The PDK used here is IHP SG13G2 with a modified .lib file: the timing, capacitance and power values were changed, while the .lef, .gds and wire RC files are unchanged. All results below are for the modified .lib, and differ from what the original PDK gives.

==> src/rtl/vga_timing_gen.sv <==
// 640x480 @ 60 Hz VGA raster timing generator for the Pong top level.
// Produces the pixel-rate tick, raster counters, registered syncs/video_on and a per-frame pulse.
module vga_timing_gen #(
    parameter int TICK_DIV  = 4,
    parameter int H_DISPLAY = 640,
    parameter int H_FRONT   = 16,
    parameter int H_SYNC    = 96,
    parameter int H_BACK    = 48,
    parameter int V_DISPLAY = 480,
    parameter int V_FRONT   = 10,
    parameter int V_SYNC    = 2,
    parameter int V_BACK    = 33
) (
    input  logic       clk,
    input  logic       reset,
    output logic       p_tick,
    output logic [9:0] pixel_x,
    output logic [9:0] pixel_y,
    output logic       video_on,
    output logic       hsync,
    output logic       vsync,
    output logic       frame_tick
);

    localparam int H_TOTAL  = H_DISPLAY + H_FRONT + H_SYNC + H_BACK;
    localparam int V_TOTAL  = V_DISPLAY + V_FRONT + V_SYNC + V_BACK;
    localparam int HS_START = H_DISPLAY + H_FRONT;
    localparam int HS_END   = HS_START + H_SYNC - 1;
    localparam int VS_START = V_DISPLAY + V_FRONT;
    localparam int VS_END   = VS_START + V_SYNC - 1;
    localparam int DIV_W    = (TICK_DIV > 1) ? $clog2(TICK_DIV) : 1;

    logic [DIV_W-1:0] divider;
    logic             advance;
    logic [9:0]       x_next;
    logic [9:0]       y_next;

    // The pixel advances on the same edge that raises p_tick, so the tick
    // cycle already shows the new coordinates and their decoded outputs.
    assign advance = (divider == DIV_W'(TICK_DIV - 1));

    // NOTE: every sequential block uses non-blocking assignments so all
    // registers sample the pre-edge values regardless of statement order.
    always_ff @(posedge clk or negedge reset) begin
        if (!reset) begin
            divider <= '0;
            p_tick  <= 1'b0;
        end else begin
            divider <= advance ? '0 : divider + DIV_W'(1);
            p_tick  <= advance;
        end
    end

    // NOTE: next-state values get defaults up front so no path leaves them
    // unassigned, which would otherwise infer latches.
    always_comb begin
        x_next = pixel_x;
        y_next = pixel_y;
        if (advance) begin
            if (pixel_x == 10'(H_TOTAL - 1)) begin
                x_next = '0;
                y_next = (pixel_y == 10'(V_TOTAL - 1)) ? '0 : pixel_y + 10'd1;
            end else begin
                x_next = pixel_x + 10'd1;
            end
        end
    end

    always_ff @(posedge clk or negedge reset) begin
        if (!reset) begin
            pixel_x    <= '0;
            pixel_y    <= '0;
            video_on   <= 1'b0;
            hsync      <= 1'b1;
            vsync      <= 1'b1;
            frame_tick <= 1'b0;
        end else begin
            frame_tick <= advance && (x_next == 10'd0) && (y_next == 10'(V_DISPLAY));
            if (advance) begin
                pixel_x  <= x_next;
                pixel_y  <= y_next;
                video_on <= (x_next < 10'(H_DISPLAY)) && (y_next < 10'(V_DISPLAY));
                hsync    <= !((x_next >= 10'(HS_START)) && (x_next <= 10'(HS_END)));
                vsync    <= !((y_next >= 10'(VS_START)) && (y_next <= 10'(VS_END)));
            end
        end
    end

endmodule
==> config.mk <==
export PLATFORM = ihp-sg13g2
export DESIGN_NAME = vga_timing_gen
export DESIGN_NICKNAME = d
export VERILOG_FILES = /design/src/rtl/vga_timing_gen.sv
export SDC_FILE = /design/constraint.sdc
export NUM_CORES = 1
export LEC_CHECK = 0
export BUFFER_PORTS_ARGS = -buffer_cell sg13g2_buf_2
export CAP_MARGIN = 20
export CORE_MARGIN = 24
export CORE_UTILIZATION = 55
export CTS_BUF_LIST = sg13g2_buf_16
export DETAILED_ROUTE_END_ITERATION = 8
export LIB_FILES = /design/modified/sg13g2_stdcell_typ_1p20V_25C.lib
export PLACE_DENSITY = 0.8
export SLEW_MARGIN = 20
export SYNTH_ARGS = -nofsm -noshare
export SYNTH_HDL_FRONTEND = slang
export SYNTH_SLANG_ARGS = --single-unit
export TNS_END_PERCENT = 1
==> constraint.sdc <==
create_clock -name clk -period 1.2 [get_ports clk]
set_input_delay 0.12 -clock clk [delete_from_list [all_inputs] [get_ports clk]]
set_output_delay 0.12 -clock clk [all_outputs]
set_load 0.02 [all_outputs]
==> ihp-sg13g2_excerpts/config.mk <==
# From ihp-sg13g2/config.mk (excerpt)
# The design's config.mk overrides what is set with ?=.
export DONT_USE_CELLS += \
sg13g2_lgcp_1 \
sg13g2_sighold \
sg13g2_slgcp_1 \
sg13g2_dfrbp_2
export IO_PLACER_V ?= Metal2
export IO_PLACER_H ?= Metal3
export MIN_ROUTING_LAYER    ?= Metal2
export MAX_ROUTING_LAYER    ?= Metal5
==> ihp-sg13g2_excerpts/tech.lef <==
# From ihp-sg13g2/lef/sg13g2_tech.lef (excerpt)
LAYER Metal1
  TYPE ROUTING ;
  DIRECTION HORIZONTAL ;
  PITCH 0.42 ;
  WIDTH 0.16 ;
END Metal1
LAYER Metal2
  TYPE ROUTING ;
  DIRECTION VERTICAL ;
  PITCH 0.48 ;
  WIDTH 0.20 ;
END Metal2
LAYER Metal3
  TYPE ROUTING ;
  DIRECTION HORIZONTAL ;
  PITCH 0.42 ;
  WIDTH 0.20 ;
END Metal3
LAYER Metal4
  TYPE ROUTING ;
  DIRECTION VERTICAL ;
  PITCH 0.48 ;
  WIDTH 0.20 ;
END Metal4
LAYER Metal5
  TYPE ROUTING ;
  DIRECTION HORIZONTAL ;
  PITCH 0.42 ;
  WIDTH 0.20 ;
END Metal5
# From ihp-sg13g2/lef/sg13g2_stdcell.lef (excerpt)
SITE CoreSite
  CLASS CORE ;
  SIZE 0.48 BY 3.78 ;
END CoreSite
==> ihp-sg13g2_excerpts/setRC.tcl <==
# From ihp-sg13g2/setRC.tcl (excerpt)
# kohm/um and pF/um, for estimates until the routed wires are extracted.
set_layer_rc -layer Metal2 -resistance 2.53519E-03 -capacitance 1.69121E-04
set_layer_rc -layer Metal3 -resistance 1.54329E-03 -capacitance 1.82832E-04
set_layer_rc -layer Metal4 -resistance 6.31424E-04 -capacitance 1.66454E-04
set_layer_rc -layer Metal5 -resistance 6.84051E-04 -capacitance 8.57431E-05
set_wire_rc -signal -resistance 2.07259E-03 -capacitance 1.73072E-04
set_wire_rc -clock -resistance 2.48603E-03 -capacitance 1.44812E-04
==> ihp-sg13g2_excerpts/modified/cells.lib <==
/* Modified .lib (not the original IHP SG13G2 values) */
/* An excerpt, not the whole library; the values are the modified ones that the flow read. Cells:
   for some kinds of gate, the type with the most total area after synthesis of the first run. It
   also covers part of the worst setup path after layout of the first run. Some of that path's arcs
   have their delay table, with only the index points near the path's slews and loads. Of an arc's
   conditions, only those that set its delay on the path are kept. The other tables are samples, cut
   to their first index points. Other cells, attributes and tables are omitted. */
/* /design/modified/sg13g2_stdcell_typ_1p20V_25C.lib (modified) */
library (sg13g2_stdcell_typ_1p20V_25C) {
  delay_model : table_lookup;
  capacitive_load_unit (1,pf);
  leakage_power_unit : "1pW";
  time_unit : "1ns";
  voltage_unit : "1V";
  nom_voltage : 1.2;
  power_lut_template (POWER_7x7ds1) {
    variable_1 : input_transition_time;
    variable_2 : total_output_net_capacitance;
  }
  lu_table_template (TIMING_DELAY_7x7ds1) {
    variable_1 : input_net_transition;
    variable_2 : total_output_net_capacitance;
  }
  power_lut_template (passive_POWER_7x1ds1) {
    variable_1 : input_transition_time;
  }
  cell (sg13g2_a221oi_1) {
    area : 14.5152;
    cell_leakage_power : 113.656;
    pin (Y) {
      direction : "output";
      function : "!((A1*A2)+(B1*B2)+C1)";
      timing () {
        related_pin : "A1";
        timing_sense : negative_unate;
        timing_type : combinational;
        cell_rise (TIMING_DELAY_7x7ds1) {
          index_1 ("0.0186, 0.0966");
          index_2 ("0.001, 0.0234, 0.039");
          values ( \
            "0.0715493, 0.205925, 0.298097", \
            "0.0905418, 0.226326, 0.318728" \
          );
        }
      }
    }
    pin (A1) {
      direction : "input";
      capacitance : 0.00302588;
    }
    pin (A2) {
      direction : "input";
      capacitance : 0.00306252;
    }
    pin (B1) {
      direction : "input";
      capacitance : 0.00298302;
    }
    pin (B2) {
      direction : "input";
      capacitance : 0.003081;
    }
    pin (C1) {
      direction : "input";
      capacitance : 0.00291302;
    }
  }
  cell (sg13g2_and2_1) {
    area : 9.072;
    cell_leakage_power : 72.9333;
    pin (X) {
      direction : "output";
      function : "(A*B)";
      timing () {
        related_pin : "A";
        timing_sense : positive_unate;
        timing_type : combinational;
        cell_rise (TIMING_DELAY_7x7ds1) {
          index_1 ("0.0186, 0.0966");
          index_2 ("0.001, 0.0234, 0.039");
          values ( \
            "0.0371266, 0.0756459, 0.10012", \
            "0.0551528, 0.0942172, 0.118648" \
          );
        }
      }
    }
    pin (A) {
      direction : "input";
      capacitance : 0.0032799;
    }
    pin (B) {
      direction : "input";
      capacitance : 0.00327159;
    }
  }
  cell (sg13g2_buf_1) {
    area : 7.2576;
    cell_leakage_power : 84.9441;
    pin (X) {
      direction : "output";
      function : "A";
      timing () {
        related_pin : "A";
        timing_sense : positive_unate;
        timing_type : combinational;
        cell_rise (TIMING_DELAY_7x7ds1) {
          index_1 ("0.0186, 0.0966");
          index_2 ("0.0234, 0.039, 0.0648");
          values ( \
            "0.0795673, 0.109635, 0.159265", \
            "0.102967, 0.133084, 0.182636" \
          );
        }
      }
    }
    pin (A) {
      direction : "input";
      capacitance : 0.002535;
    }
  }
  cell (sg13g2_dfrbpq_1) {
    area : 48.9888;
    cell_leakage_power : 219.522;
    pin (Q) {
      direction : "output";
      function : "IQ";
      timing () {
        related_pin : "CLK";
        timing_sense : non_unate;
        timing_type : rising_edge;
        cell_rise (TIMING_DELAY_7x7ds1) {
          index_1 ("0.0186, 0.0966, 0.174");
          index_2 ("0.001, 0.0234");
          values ( \
            "0.112545, 0.15952", \
            "0.139596, 0.186985", \
            "0.158077, 0.20538" \
          );
        }
      }
    }
    pin (CLK) {
      direction : "input";
      capacitance : 0.00254811;
      internal_power () {
        rise_power (passive_POWER_7x1ds1) {
          index_1 ("0.0186, 0.0966");
          values ( \
            "0.00640714, 0.00618309" \
          );
        }
      }
    }
    pin (D) {
      direction : "input";
      capacitance : 0.00130605;
    }
    pin (RESET_B) {
      direction : "input";
      capacitance : 0.00467973;
    }
    ff (IQ,IQN) {
      clear : "RESET_B'";
      clocked_on : "CLK";
      next_state : "D";
    }
  }
  cell (sg13g2_inv_1) {
    area : 5.4432;
    cell_leakage_power : 31.5016;
    pin (Y) {
      direction : "output";
      function : "!(A)";
      timing () {
        related_pin : "A";
        timing_sense : negative_unate;
        timing_type : combinational;
        cell_rise (TIMING_DELAY_7x7ds1) {
          index_1 ("0.0186, 0.0966");
          index_2 ("0.001, 0.0234, 0.039");
          values ( \
            "0.0215929, 0.0891417, 0.134544", \
            "0.0418251, 0.133748, 0.180959" \
          );
        }
      }
    }
    pin (A) {
      direction : "input";
      capacitance : 0.00335492;
    }
  }
  cell (sg13g2_mux2_1) {
    area : 18.144;
    cell_leakage_power : 115.779;
    pin (X) {
      direction : "output";
      function : "(!S*A0)+(S*A1)";
      timing () {
        related_pin : "A0";
        timing_sense : positive_unate;
        timing_type : combinational;
        cell_rise (TIMING_DELAY_7x7ds1) {
          index_1 ("0.0186, 0.0966");
          index_2 ("0.001, 0.0234, 0.039");
          values ( \
            "0.0458799, 0.0868911, 0.112669", \
            "0.0665036, 0.107708, 0.133542" \
          );
        }
      }
    }
    pin (A0) {
      direction : "input";
      capacitance : 0.00322544;
    }
    pin (A1) {
      direction : "input";
      capacitance : 0.00334615;
    }
    pin (S) {
      direction : "input";
      capacitance : 0.00585836;
    }
  }
  cell (sg13g2_nand2_2) {
    area : 10.8864;
    pin (Y) {
      direction : "output";
      function : "!(A*B)";
      timing () {
        related_pin : "A";
        timing_sense : negative_unate;
        timing_type : combinational;
        cell_fall (TIMING_DELAY_7x7ds1) {
          index_1 ("0.0186, 0.0966, 0.174");
          index_2 ("0.001, 0.0468");
          values ( \
            "0.0260935, 0.120778", \
            "0.0457443, 0.159692", \
            "0.0568318, 0.193492" \
          );
        }
      }
    }
    pin (A) {
      direction : "input";
      capacitance : 0.00575937;
    }
    pin (B) {
      direction : "input";
      capacitance : 0.00588452;
    }
  }
  cell (sg13g2_nand3_1) {
    area : 9.072;
    cell_leakage_power : 51.439;
    pin (Y) {
      direction : "output";
      function : "!(A*B*C)";
      internal_power () {
        related_pin : "C";
        rise_power (POWER_7x7ds1) {
          index_1 ("0.0186, 0.0966, 0.174");
          index_2 ("0.001, 0.0234, 0.039");
          values ( \
            "0.00167643, 0.00168492, 0.00165668", \
            "0.00152509, 0.00160887, 0.00160474", \
            "0.00156778, 0.00156866, 0.00159132" \
          );
        }
      }
    }
    pin (A) {
      direction : "input";
      capacitance : 0.00296616;
    }
    pin (B) {
      direction : "input";
      capacitance : 0.00309977;
    }
    pin (C) {
      direction : "input";
      capacitance : 0.00306855;
    }
  }
  cell (sg13g2_nand4_1) {
    area : 10.8864;
    pin (Y) {
      direction : "output";
      function : "!(A*B*C*D)";
      timing () {
        related_pin : "D";
        timing_sense : negative_unate;
        timing_type : combinational;
        cell_fall (TIMING_DELAY_7x7ds1) {
          index_1 ("0.0186, 0.0966, 0.174");
          index_2 ("0.001, 0.0234, 0.039");
          values ( \
            "0.0779789, 0.245237, 0.360433", \
            "0.102266, 0.272586, 0.388121", \
            "0.11891, 0.29463, 0.410671" \
          );
        }
      }
    }
    pin (A) {
      direction : "input";
      capacitance : 0.00295716;
    }
    pin (B) {
      direction : "input";
      capacitance : 0.00310065;
    }
    pin (C) {
      direction : "input";
      capacitance : 0.00311994;
    }
    pin (D) {
      direction : "input";
      capacitance : 0.00308932;
    }
  }
  cell (sg13g2_nor2_1) {
    area : 7.2576;
    cell_leakage_power : 46.4372;
    pin (Y) {
      direction : "output";
      function : "!(A+B)";
    }
    pin (A) {
      direction : "input";
      capacitance : 0.0035576;
    }
    pin (B) {
      direction : "input";
      capacitance : 0.0034153;
    }
  }
  cell (sg13g2_nor3_2) {
    area : 16.3296;
    pin (Y) {
      direction : "output";
      function : "!(A+B+C)";
      timing () {
        related_pin : "A";
        timing_sense : negative_unate;
        timing_type : combinational;
        cell_rise (TIMING_DELAY_7x7ds1) {
          index_1 ("0.0186, 0.0966");
          index_2 ("0.001, 0.0468, 0.078");
          values ( \
            "0.0712168, 0.280003, 0.420066", \
            "0.0967882, 0.307908, 0.448478" \
          );
        }
      }
    }
    pin (A) {
      direction : "input";
      capacitance : 0.00673884;
    }
    pin (B) {
      direction : "input";
      capacitance : 0.00672961;
    }
    pin (C) {
      direction : "input";
      capacitance : 0.00651906;
    }
  }
  cell (sg13g2_o21ai_1) {
    area : 9.072;
    cell_leakage_power : 103.845;
    pin (Y) {
      direction : "output";
      function : "!((A1+A2)*B1)";
      timing () {
        related_pin : "A1";
        timing_sense : negative_unate;
        timing_type : combinational;
        cell_rise (TIMING_DELAY_7x7ds1) {
          index_1 ("0.0186, 0.0966, 0.174");
          index_2 ("0.001, 0.0234, 0.039");
          values ( \
            "0.0474575, 0.158775, 0.234999", \
            "0.0676973, 0.181783, 0.258207", \
            "0.0808576, 0.201473, 0.278177" \
          );
        }
      }
    }
    pin (A1) {
      direction : "input";
      capacitance : 0.00357384;
    }
    pin (A2) {
      direction : "input";
      capacitance : 0.00354104;
    }
    pin (B1) {
      direction : "input";
      capacitance : 0.00340221;
    }
  }
  cell (sg13g2_or2_2) {
    area : 10.8864;
    cell_leakage_power : 152.988;
    pin (X) {
      direction : "output";
      function : "(A+B)";
      timing () {
        related_pin : "A";
        timing_sense : positive_unate;
        timing_type : combinational;
        cell_rise (TIMING_DELAY_7x7ds1) {
          index_1 ("0.0186, 0.0966");
          index_2 ("0.001, 0.0468, 0.078");
          values ( \
            "0.0466042, 0.0967309, 0.127289", \
            "0.0756854, 0.12635, 0.156896" \
          );
        }
      }
    }
    pin (A) {
      direction : "input";
      capacitance : 0.0021368;
    }
    pin (B) {
      direction : "input";
      capacitance : 0.00198676;
    }
  }
  cell (sg13g2_xnor2_1) {
    area : 14.5152;
    cell_leakage_power : 159.709;
    pin (Y) {
      direction : "output";
      function : "!(A^B)";
      timing () {
        related_pin : "B";
        timing_sense : positive_unate;
        timing_type : combinational;
        when : "A";
        cell_fall (TIMING_DELAY_7x7ds1) {
          index_1 ("0.0186, 0.0966, 0.174");
          index_2 ("0.001, 0.0234");
          values ( \
            "0.0496385, 0.112601", \
            "0.071731, 0.136358", \
            "0.0860761, 0.151502" \
          );
        }
      }
      internal_power () {
        related_pin : "B";
        rise_power (POWER_7x7ds1) {
          index_1 ("0.0186, 0.0966");
          index_2 ("0.001, 0.0234, 0.039");
          values ( \
            "0.00644327, 0.0064165, 0.00627032", \
            "0.00617015, 0.00629785, 0.00626682" \
          );
        }
      }
    }
    pin (A) {
      direction : "input";
      capacitance : 0.00483474;
    }
    pin (B) {
      direction : "input";
      capacitance : 0.00437595;
    }
  }
}
# results with the modified .lib
After elaboration in Yosys (flattened, before gate mapping) --
Cells that the tools add are included.
Word-level totals: register bits 27, bits in latches 0, RAM bits 0, bits in read-only memories 0, bits of input ports 2, logic and storage cells 35, memories kept 0
Operators by class: $add $sub $neg 3, multiply operators 0, divide/modulo/power cells 0, magnitude comparators 6, equality and inequality tests 4, shift-type cells 0, mux-type cells 6, bitwise operators 0, reduce and logical (&&, ||, !) cells 8
Operator list (number):
- $mux W10 | 5
- $add A10 B1 Y10 const B | 2
- $eq A10 B10 Y1 const B | 2
- $eq A10 B9 Y1 const B | 1
- $ge A10 B10 Y1 const B | 1
- $ge A10 B9 Y1 const B | 1
- $le A10 B10 Y1 const B | 1
- $le A10 B9 Y1 const B | 1
- $logic_not A10 Y1 | 1
- $lt A10 B10 Y1 const B | 1
- $lt A10 B9 Y1 const B | 1
- $logic_and A1 B1 Y1 | 5
- $add A2 B1 Y2 const B | 1
- $eq A2 B2 Y1 const B | 1
- $logic_not A1 Y1 | 2
- $mux W2 | 1

Longest topological paths before layout --
Gate-level depths: netlist of the first run.
depth after elaboration 7, depth in mapped cells 7, gate-level depth less buffers 6

Least setup slack after synthesis of the first run --
No wires, ideal clock.
path type register -> register, start point register pixel_y[3], end point register frame_tick, arrival time 0.962 ns, data required time 1.103 ns, setup slack 0.141 ns, stages on the path, launching flop included 7, buffers on the path 0, clock period less this slack 1.059 ns, path through dfrbpq_1 -> nand4_1 -> nor3_1 -> nand3_1 -> xor2_1 -> a21oi_1 -> nor4_2
On the way: longest elaborated chain between the ends 6, elaborated cells on any way between the ends 7, classes of those cells 1 x add/sub; 2 x eq/ne; 3 x mux; 1 x reduce/logical
Ends and longest elaborated chain:
- start: declaration | RTL line 18 | output logic [9:0] pixel_y,
- start signal: assignment | RTL line 81 | pixel_y <= y_next;
- $add A10 B1 Y10 or $eq A10 B10 Y1 (tied branches) | RTL line 62 | y_next = (pixel_y == 10'(V_TOTAL - 1)) ? '0 : pixel_y + 10'd1;
- $mux W10 | RTL line 62
- $mux W10 | RTL line 60 | if (pixel_x == 10'(H_TOTAL - 1)) begin
- $mux W10 * | RTL line 59 | if (advance) begin
- $eq A10 B9 Y1 * | RTL line 78 | frame_tick <= advance && (x_next == 10'd0) && (y_next == 10'(V_DISPLAY));
- $logic_and A1 B1 Y1 * | RTL line 78
- end signal: assignment | RTL line 78
- end: declaration | RTL line 22 | output logic frame_tick
Every way passes the cells marked *; elsewhere a longest branch is shown, timed or not. A chain may end at the register's enable or synchronous reset.

Worst setup path in the final report of the first run --
start point register divider[0], end point register pixel_y[8]
On the way: longest elaborated chain between the ends 2
Ends and longest elaborated chain:
- start: declaration | RTL line 33 | logic [DIV_W-1:0] divider;
- start signal: assignment | RTL line 49 | divider <= advance ? '0 : divider + DIV_W'(1);
- $eq A2 B2 Y1 * | RTL line 40 | assign advance = (divider == DIV_W'(TICK_DIV - 1));
- $mux W10 | RTL line 59
Marked as above.

The excerpt's cells in the synthesized netlist of the first run --
Cells by type:
- dfrbpq_1 | number 27, area of all instances 1322.7 µm²
- xnor2_1 | number 13, area of all instances 188.7 µm²
- nand3_1 | number 11, area of all instances 99.8 µm²
- nand4_1 | number 9, area of all instances 98.0 µm²
- mux2_1 | number 4, area of all instances 72.6 µm²
- inv_1 | number 12, area of all instances 65.3 µm²
- nor2_1 | number 8, area of all instances 58.1 µm²
- o21ai_1 | number 6, area of all instances 54.4 µm²
- a221oi_1 | number 3, area of all instances 43.5 µm²
- nor3_2 | number 2, area of all instances 32.7 µm²
- or2_2 | number 2, area of all instances 21.8 µm²
- and2_1 | number 2, area of all instances 18.1 µm²
- buf_1 | number 2, area of all instances 14.5 µm²
- nand2_2 | number 1, area of all instances 10.9 µm²
- types not in the excerpt (13) | number 39, area of all instances 404.5 µm²
- total | number 141, area of all instances 2505.6 µm²

Worst setup path after layout of the first run, arc by arc --
Extracted parasitics: loads include the wires, and delays are computed at the effective capacitance, not at the whole load.
Launch: path type register -> register, clock arrival at the launching flip-flop 0.0903 ns
Arcs:
- dfrbpq_1 | arc CLK -> Q, edge in and out rise -> rise, wire delay to the input 0.0000 ns, slew at the input 0.0146 ns, load 0.0193 pF, cell delay 0.1493 ns
- nand4_1 | arc D -> Y, edge in and out rise -> fall, wire delay to the input 0.0003 ns, slew at the input 0.0617 ns, load 0.0088 pF, cell delay 0.1504 ns
- buf_1 | arc A -> X, edge in and out fall -> fall, wire delay to the input 0.0000 ns, slew at the input 0.1298 ns, load 0.0134 pF, cell delay 0.0865 ns
- nor2_2 | arc A -> Y, edge in and out fall -> rise, wire delay to the input 0.0003 ns, slew at the input 0.0360 ns, load 0.0076 pF, cell delay 0.0661 ns
- buf_1 | arc A -> X, edge in and out rise -> rise, wire delay to the input 0.0001 ns, slew at the input 0.0583 ns, load 0.0283 pF, cell delay 0.1007 ns
- nand2_2 | arc A -> Y, edge in and out rise -> fall, wire delay to the input 0.0001 ns, slew at the input 0.0837 ns, load 0.0220 pF, cell delay 0.0930 ns
- nor3_2 | arc A -> Y, edge in and out fall -> rise, wire delay to the input 0.0004 ns, slew at the input 0.0787 ns, load 0.0158 pF, cell delay 0.1590 ns
- nand3_1 | arc C -> Y, edge in and out rise -> fall, wire delay to the input 0.0002 ns, slew at the input 0.1392 ns, load 0.0052 pF, cell delay 0.1122 ns
- xnor2_1 | arc B -> Y, edge in and out fall -> fall, wire delay to the input 0.0000 ns, slew at the input 0.0706 ns, load 0.0063 pF, cell delay 0.0795 ns
End of the path: arrival time 1.0882 ns, data required time 1.2036 ns, setup slack 0.1153 ns

# results with the modified .lib
==> results of run 1 <==
## metal layers
metal   GRT usage [%]  vias to the layer above
Metal5              0                        -
Metal4              0                        0
Metal3           7.60                       30
Metal2           14.4                      554
Metal1              -                      601
## logic make-up after synthesis
family | share of synthesized area (%)
simple gates | 24.3
flops | 52.8
xor+xnor | 9.85
compound gates | 6.44
buf+inv | 3.77
mux | 2.90
## registers in the layout (all words and copies together), names as in the netlist
name        flops
divider         2
frame_tick      1
hsync           1
p_tick          1
pixel_x        10
pixel_y        10
video_on        1
vsync           1
## cells in the final DEF (no fill, tap or decap)
cell,n
dfrbpq_1,27
buf_2,26
buf_1,15
inv_1,13
nand2_1,13
xnor2_1,13
nand3_1,11
nand4_1,9
nor2_1,8
o21ai_1,6
nor3_1,5
buf_16,5
nor2b_1,4
mux2_1,4
xor2_1,4
a22oi_1,3
a221oi_1,3
or2_2,2
nor3_2,2
and2_1,2
nor4_2,2
a21oi_1,2
nor2_2,1
and4_1,1
nand2_2,1
or4_1,1
or2_1,1
a21o_1,1
## worst max-delay path by stage
stage,from,to,slack (ns),depth (start not counted)
CTS,pixel_x[0]$_DFFE_PN0P_,frame_tick$_DFF_PN0_,0.08,7
detailed placement,pixel_x[0]$_DFFE_PN0P_,frame_tick$_DFF_PN0_,0.10,7
finish,divider[0]$_DFF_PN0_,pixel_y[8]$_DFFE_PN0P_,0.12,8
global route,divider[0]$_DFF_PN0_,frame_tick$_DFF_PN0_,0.001,8
floorplan,pixel_y[3]$_DFFE_PN0P_,frame_tick$_DFF_PN0_,0.14,6
global placement,pixel_x[0]$_DFFE_PN0P_,frame_tick$_DFF_PN0_,0.13,7
## what timing repair did
action	in CTS	in global routing
setup endpoints to repair	0	2
setup buffers	0	2
hold endpoints to repair	0	0
gates resized for setup	0	0
## worst max-delay path, cell delays in order, from the launching register on
cell and delay, ns:
dfrbpq_1 0.15, nand4_1 0.15, buf_1 0.09, nor2_2 0.07, buf_1 0.10, nand2_2 0.09
nor3_2 0.16, nand3_1 0.11, xnor2_1 0.08
## power breakdown
| group | total [mW] | internal (mW) | switching (mW) |
|---|---|---|---|
| sequential | 0.699 | 0.699 | 0 |
| clock | 0.570 | 0.317 | 0.252 |
| combinational | 0.0127 | 0.00123 | 0.0114 |
| total | 1.28 | 1.02 | 0.264 |
## layout make-up
| type | count | area [um2] | share of cell area (%) |
|---|---|---|---|
| Multi-Input combinational cell | 99 | 1090 | 35.7 |
| Sequential cell | 27 | 1320 | 43.3 |
| Inverter | 12 | 65.3 | 2.14 |
| Clock inverter | 1 | 5.44 | 0.178 |
| Clock buffer | 5 | 227 | 7.43 |
| Timing Repair Buffer | 41 | 345 | 11.3 |
## stage by stage
step | total power, mW | setup WS [ns] | cell area (um2)
6_report | 1.28 | 0.115 | 3050
3_5_place_dp | 0.715 | 0.104 | 2810
2_1_floorplan | 0.703 | 0.141 | 2510
3_3_place_gp | 0.714 | 0.127 | 2810
5_1_grt | 1.33 | 0.00104 | 3050
4_1_cts | 1.29 | 0.0772 | 3040
==> run metrics, run 1 <==
outcome=completed; latest clock arrival within the worst-skew pair=0.09 ns; IO Port Bufs=26; Seq cells post-synth=27; most instantiated library cell after synthesis=dfrbpq_1; final setup violation count=0; Max-slew headroom=92.3%; leak pwr=81.1 nW; ant diodes=0; Post-synth top cells=27 x dfrbpq_1, 13 x nand2_1, 13 x xnor2_1, 12 x inv_1, 11 x nand3_1; library cells used by synthesis=27; clock root buffer=buf_16; DP Cell Count=177; Worst EP arrival=1.09 ns; number of global-route vias before repair=1178; routability cong.=0.481; peak supply drop=0.0107 V; syn avg cell area=17.8 um2; Worst-Margin Slew=0.193 ns; hold depth=1; DR top layer=Metal4; Num Clock Sinks=27; post-DR vias/cell=6.41; initial core utilization=58.0%; DR pass1 iterations=4; core box area=4320 um2; Final Hold Violating Endpoints=0; Total GRT Usage=5.29%; TAP cells=0; top cells by area, synth=dfrbpq_1 53%, xnor2_1 7.5%, nand3_1 4.0%; CP Data Required Time=1.20 ns; min cycle time layout=1.08 ns; CP Launch Type=flop; final wirelength=4800 um; fin crit share=90.4%; initial antenna violation count=0; Site Rows=17; post-layout util=70.7%; FF-to-FF End=pixel_y[8]$_DFFE_PN0P_; Metal3 wire len=2000 um; die area=13300 um2; CTS tree=built; TNS Setup=0 ns; I/O pins=27; clock transition at the registers of the reported paths=0.01 ns; WL Metal4=144 um; CP max FO=5; ratio of cells with drive above 1 in the final layout=21.1%; die width=115 um; post-synth top area cell=dfrbpq_1; RSZ-0062 raised after global routing=no; Cells after Synth=141; Worst R2R Path Depth=8; Hold-fix buffers, CTS=0; Hold Path Sink=divider[1]$_DFF_PN0_; Syn-to-layout area delta=21.9%; H-tree level count=2; top-area cell type share of the netlist area=52.8%; DRT iter0 DRCs=78; worst min path class=flop to flop; Overflow after GRT=0; FILL cells=189; wl on Metal2=2650 um; YS warnings=1; Final HPWL DP=3640 um; Netlist Area Pre-Place=2510 um2; NumNets Final=188; Post-Route Skew=0.00181 ns; vias=1185; Crit Reg-Reg Startpoint=divider[0]$_DFF_PN0_; P per Cell Area=419 nW/um2; routed len/inst=25.9 um; fmax=922 MHz; Seq/Total Area, Yosys=52.8%; Clock Path Buffers=2; global-route wire length before repair=7710 um; critical path endpoint category=flop; largest net degree at the start of global routing=9; CP Class=flop to flop; Chip Height=115 um; Non-Filler Instances=185; Hold Startpoint=divider[1]$_DFF_PN0_; max-fanout violation count=0; final hold slack=0.194 ns; Max Cap Viol=0; CTS Buf Count=5; Reg2Reg Setup Slack=0.12 ns; DRC=0; Slew Limit Fails=0; Post-Syn Nets=143; prevailing post-synth register cell=dfrbpq_1; Post-DRT Antenna Nets=0
Power figures use the tool's default switching activity.
==> run 2: changes to the inputs <==
- RECOVER_POWER: unset -> 50
# results with the modified .lib
==> run metrics, run 2 (synthesis gave the netlist of run 1 again) <==
core box area=4320 um2 (unchanged); Worst EP arrival=1.09 ns (about the same); CP max stage cell=nor3_2; leak pwr=81.2 nW (+0.11%); CP Data Required Time=1.20 ns (about the same); sequential share of power=54.5% (about the same); combinational share of power=1.0% (about the same); Max Cap Viol=0 (unchanged); min cycle time layout=1.08 ns (-0.00149 ns); CTS Buf Count=5 (unchanged); worst min path class=flop to flop; Final HPWL DP=3640 um (unchanged); Cell Chain, Critical Path=nand4_1 > buf_1 > nor2_2 > buf_1 > nand2_2 > nor3_2 > nand3_1 > xnor2_1; Slew Limit Fails=0 (unchanged); Post-DRT Antenna Nets=0 (unchanged); TNS Setup=0 ns (unchanged); Chip Height=115 um (unchanged); commonest non-fill, non-tap cell in the layout=buf_1; Sw Pwr=0.266 mW (+0.87%); IO Port Bufs=26 (unchanged); setup slack after layout=0.117 ns (+0.00149 ns); vias=1188 (+0.25%); Crit Reg-Reg Startpoint=divider[0]$_DFF_PN0_; CP Launch Type=flop; latest clock arrival within the worst-skew pair=0.09 ns (about the same); final wirelength=4830 um (+0.60%); final setup violation count=0 (unchanged); Total GRT Usage=5.29% (unchanged); Syn-to-layout area delta=20.6%; Worst path top cell family by delay=simple AND/OR/NAND/NOR gates; internal power=1.02 mW (about the same); CP Class=flop to flop; P per Cell Area=424 nW/um2 (+1.2%); Worst-Margin Slew=0.193 ns (-0.000606 ns); ratio of cells with drive above 1 in the final layout=11.9% (-9.2 points); die width=115 um (unchanged); Hold Startpoint=divider[1]$_DFF_PN0_; CTS tree=built; NumNets Final=188 (unchanged); GR Layer Usage Metal4=0% (unchanged); RSZ-0062 raised after global routing=no; CP max FO=5 (unchanged); GRT Metal2 Usage=14.4% (unchanged); clock root buffer=buf_16; grt peak-use layer=Metal2; Buf/Inv on CP=2 (unchanged); Overflow after GRT=0 (unchanged); max-fanout violation count=0 (unchanged); pre-CTS setup slack=0.104 ns (unchanged); Hold-fix buffers, CTS=0 (unchanged); Worst path max stage delay=0.16 ns (about the same); Metal3 usage=7.60% (unchanged); routed len/inst=26.1 um (+0.60%); H-tree level count=2 (unchanged); initial antenna violation count=0 (unchanged); outcome=completed; DRC=0 (unchanged); TAP cells=0 (unchanged); Levels on crit path=8 (unchanged); Final Hold Violating Endpoints=0 (unchanged); fmax=923 MHz (+0.14%); clock share of power=44.6% (about the same); clock transition at the registers of the reported paths=0.01 ns (about the same); peak supply drop=0.00374 V (-65%); Site Rows=17 (unchanged); ant diodes=0 (unchanged); most frequent cells in the layout=32 x buf_1, 27 x dfrbpq_1, 13 x inv_1, 13 x nand2_1, 13 x xnor2_1; Post-Route Skew=0.00252 ns (+0.000706 ns); Num Clock Sinks=27 (unchanged); global-route wire length before repair=7710 um (unchanged); fin crit share=90.3% (-0.12 points); Critical Path Most Common Cell=buf_1; biggest regs=pixel_x: 10 flops, pixel_y: 10 flops, divider: 2 flops; largest net degree at the start of global routing=9 (unchanged); routability cong.=0.481 (unchanged); Clock Path Buffers=2 (unchanged); number of cells upsized or downsized after cts=0 (unchanged); Net Sw Frac=20.7% (+0.15 points); Non-Filler Instances=185 (unchanged); DR pass1 iterations=4 (unchanged); number of global-route vias before repair=1178 (unchanged); Max-slew headroom=92.3% (about the same); final hold slack=0.193 ns (-0.000459 ns); DRT iter0 DRCs=106 (+36%); Worst R2R Path Depth=8 (unchanged); post-DR vias/cell=6.42 (+0.25%); die area=13300 um2 (unchanged); initial core utilization=58.0% (unchanged); critical path endpoint category=flop; I/O pins=27 (unchanged); hold depth=1 (unchanged); DP Cell Count=177 (unchanged); CP startpoint=divider[0]$_DFF_PN0_
-- run 2: cell types whose count changed in the layout (fill, tap and decap cells not counted) --
cell	delta
buf_1	+17
buf_2	-17
-- run 2: final cells by class --
class,count,area (um2)
sequential,27,1320
fill,199,1300
multi-input combinational,99,1090
timing repair buffer,41,314
clock buffer,5,227
inverter,12,65.3
clock inverter,1,5.44
-- run 2: final timing paths --
kind                                                to  slack (ns)
max in group asynchronous            hsync$_DFFE_PN1P_        0.64
worst max register to register  pixel_y[8]$_DFFE_PN0P_        0.12
worst max-delay path            pixel_y[8]$_DFFE_PN0P_        0.12
worst min register to register    divider[1]$_DFF_PN0_        0.19
min in group asynchronous       pixel_x[4]$_DFFE_PN0P_        0.25
worst min-delay path              divider[1]$_DFF_PN0_        0.19
-- run 2: routing by layer --
layer / share of wire [%] / wire (um)
Metal5: 0 / 0
Metal4: 2.7 / 129
Metal3: 42 / 2010
Metal2: 56 / 2690
-- run 2: per-stage QoR --
stage	power (mW)	cell area [um2]	utilization [%]
after global placement	0.714	2810	65.0
after global routing	1.33	3020	70.0
final	1.28	3020	70.0
after detailed placement	0.715	2810	65.0
after CTS	1.29	3040	70.4
after floorplan	0.703	2510	-
-- run 2: power groups by stage --
stage	combinational [mW]	sequential, mW	clock [mW]
global placement	0.0120	0.702	0
floorplan	0.00000958	0.703	0
global route	0.0145	0.698	0.619
finish	0.0124	0.699	0.572
detailed placement	0.0130	0.702	0
CTS	0.0131	0.699	0.583
-- run 2: what timing repair did --
action,CTS,global route
setup buffers,0,2
setup endpoints to repair,0,2
endpoints found under the hold margin,0,0
==> run 3: changes to the inputs <==
- CORE_UTILIZATION: 55 -> 51
- PLACE_DENSITY: 0.8 -> 0.75
- REMOVE_ABC_BUFFERS: unset -> 1
# results with the modified .lib
==> run metrics, run 3 (synthesis gave the netlist of run 1 again) <==
NumNets Final=187 (-0.53%); Final HPWL DP=3570 um (-1.9%); Worst path max stage delay=0.20 ns (+0.04 ns); Worst path top cell family by delay=simple AND/OR/NAND/NOR gates; Hold Path Sink=divider[1]$_DFF_PN0_; I/O pins=27 (unchanged); Slew Limit Fails=0 (unchanged); hold depth=1 (unchanged); Num Clock Sinks=27 (unchanged); DR pass1 iterations=4 (unchanged); Non-Filler Instances=184 (-0.54%); CP Data Required Time=1.19 ns (about the same); initial core utilization=55.6% (-2.4 points); ratio of cells with drive above 1 in the final layout=13.6% (+1.7 points); vias=1124 (-5.4%); Max Cap Viol=0 (unchanged); fin crit share=91.8% (+1.6 points); CP max FO=6 (+1); combinational share of power=1.0% (about the same); DP Cell Count=177 (unchanged); most frequent cells in the layout=28 x buf_1, 27 x dfrbpq_1, 13 x inv_1, 13 x nand2_1, 13 x xnor2_1; Final Hold Violating Endpoints=0 (unchanged); die width=118 um (+2.3%); P per Cell Area=421 nW/um2 (-0.75%); clock share of power=44.1% (-0.5 points); Post-Route Skew=0.00247 ns (-0.0000463 ns); Worst-Margin Slew=0.202 ns (+0.00970 ns); Design Area, Final=3020 um2 (about the same); outcome=completed; Hold-fix buffers, CTS=0 (unchanged); routed len/inst=23.9 um (-8.5%); worst min path class=flop to flop; die area=13900 um2 (+4.6%); global-route wire length before repair=7190 um (-6.7%); pre-CTS setup slack=0.103 ns (-0.000572 ns); Hold Startpoint=divider[1]$_DFF_PN0_; TAP cells=0 (unchanged); CP Launch Type=flop; CTS tree=built; Chip Height=118 um (+2.3%); Cell Chain, Critical Path=nand4_1 > nor2_2 > buf_2 > nand3_1 > xor2_1 > a21oi_1 > nor4_2; max-fanout violation count=0 (unchanged); Placed Area=2810 um2 (about the same); Sw Pwr=0.255 mW (-4.0%); Clock Path Buffers=2 (unchanged); Buf/Inv on CP=1 (-1); post-DR vias/cell=6.11 (-4.9%); latest clock arrival within the worst-skew pair=0.09 ns (about the same); Worst EP arrival=1.10 ns (about the same); Total GRT Usage=4.73% (-0.57 points); peak supply drop=0.00226 V (-40%); IO Port Bufs=26 (unchanged); Post-DRT Antenna Nets=0 (unchanged); internal power=1.02 mW (about the same); FF-to-FF End=frame_tick$_DFF_PN0_; min cycle time layout=1.10 ns (+0.0190 ns); final wirelength=4390 um (-9.0%); DRT iter0 DRCs=66 (-38%); initial antenna violation count=0 (unchanged); final setup violation count=0 (unchanged); TNS Setup=0 ns (unchanged); Max-slew headroom=91.9% (-0.39 points); Final Power=1.27 mW (-0.81%); Crit Reg-Reg Startpoint=divider[0]$_DFF_PN0_; core box area=4500 um2 (+4.3%); RSZ-0062 raised after global routing=no; DRC=0 (unchanged); biggest regs=pixel_x: 10 flops, pixel_y: 10 flops, divider: 2 flops; number of cells upsized or downsized after cts=0 (unchanged); setup slack after layout=0.0979 ns (-0.0190 ns); largest net degree at the start of global routing=9 (unchanged); Overflow after GRT=0 (unchanged); routability cong.=0.511 (+6.3%); final hold slack=0.191 ns (-0.00297 ns); clock root buffer=buf_16; post-layout util=67.1% (-2.9 points); CTS Buf Count=5 (unchanged); clock transition at the registers of the reported paths=0.01 ns (about the same); Site Rows=17 (unchanged); CP max stage cell=nand4_1; H-tree level count=2 (unchanged); Net Sw Frac=20.1% (-0.67 points); critical path endpoint category=flop; CP Class=flop to flop; Syn-to-layout area delta=20.6% (about the same); Reg2Reg Setup Slack=0.1 ns (-0.02 ns); sequential share of power=54.9% (+0.4 points); leak pwr=87.2 nW (+7.4%); number of global-route vias before repair=1127 (-4.3%); Worst R2R Path Depth=7 (-1); commonest non-fill, non-tap cell in the layout=buf_1; ant diodes=0 (unchanged); fmax=907 MHz (-1.7%)
[run 3: how the worst max path moves through the flow]
stage                                       from                    to  slack [ns]  cells past startpoint
after global routing        divider[0]$_DFF_PN0_  frame_tick$_DFF_PN0_       0.002                      7
after global placement    pixel_x[0]$_DFFE_PN0P_  frame_tick$_DFF_PN0_        0.16                      7
after CTS                 pixel_x[0]$_DFFE_PN0P_  frame_tick$_DFF_PN0_        0.09                      7
final                       divider[0]$_DFF_PN0_  frame_tick$_DFF_PN0_         0.1                      7
after floorplan           pixel_x[4]$_DFFE_PN0P_  frame_tick$_DFF_PN0_        0.03                      6
after detailed placement  pixel_x[0]$_DFFE_PN0P_  frame_tick$_DFF_PN0_        0.10                      7
[run 3: layout make-up]
class / instances / area, um2
inverter: 12 / 65.3
clock buffer: 5 / 227
sequential: 27 / 1320
timing repair buffer: 40 / 312
multi-input combinational: 99 / 1090
clock inverter: 1 / 5.44
fill: 243 / 1480
[run 3: layer usage]
metal   vias to the layer above  part of all wire, %  global-route usage, %  wire length [um]
Metal3                       26                   46                   7.30              2020
Metal2                      500                   51                   12.2              2230
Metal1                      598                    -                      -                 -
Metal4                        0                  3.3                      0               146
Metal5                        -                    0                      0                 0
[run 3: power by group through the flow]
stage	clock network [mW]	logic (mW)	registers [mW]
2_1_floorplan	0	0.00000918	0.703
3_3_place_gp	0	0.0121	0.702
3_5_place_dp	0	0.0129	0.702
4_1_cts	0.577	0.0129	0.699
5_1_grt	0.615	0.0140	0.698
6_report	0.562	0.0121	0.699
[run 3: repair_timing]
| item | in CTS | in global routing |
|---|---|---|
| setup endpoints to repair | 0 | 1 |
| endpoints found under the hold margin | 0 | 0 |
| setup buffers | 0 | 1 |
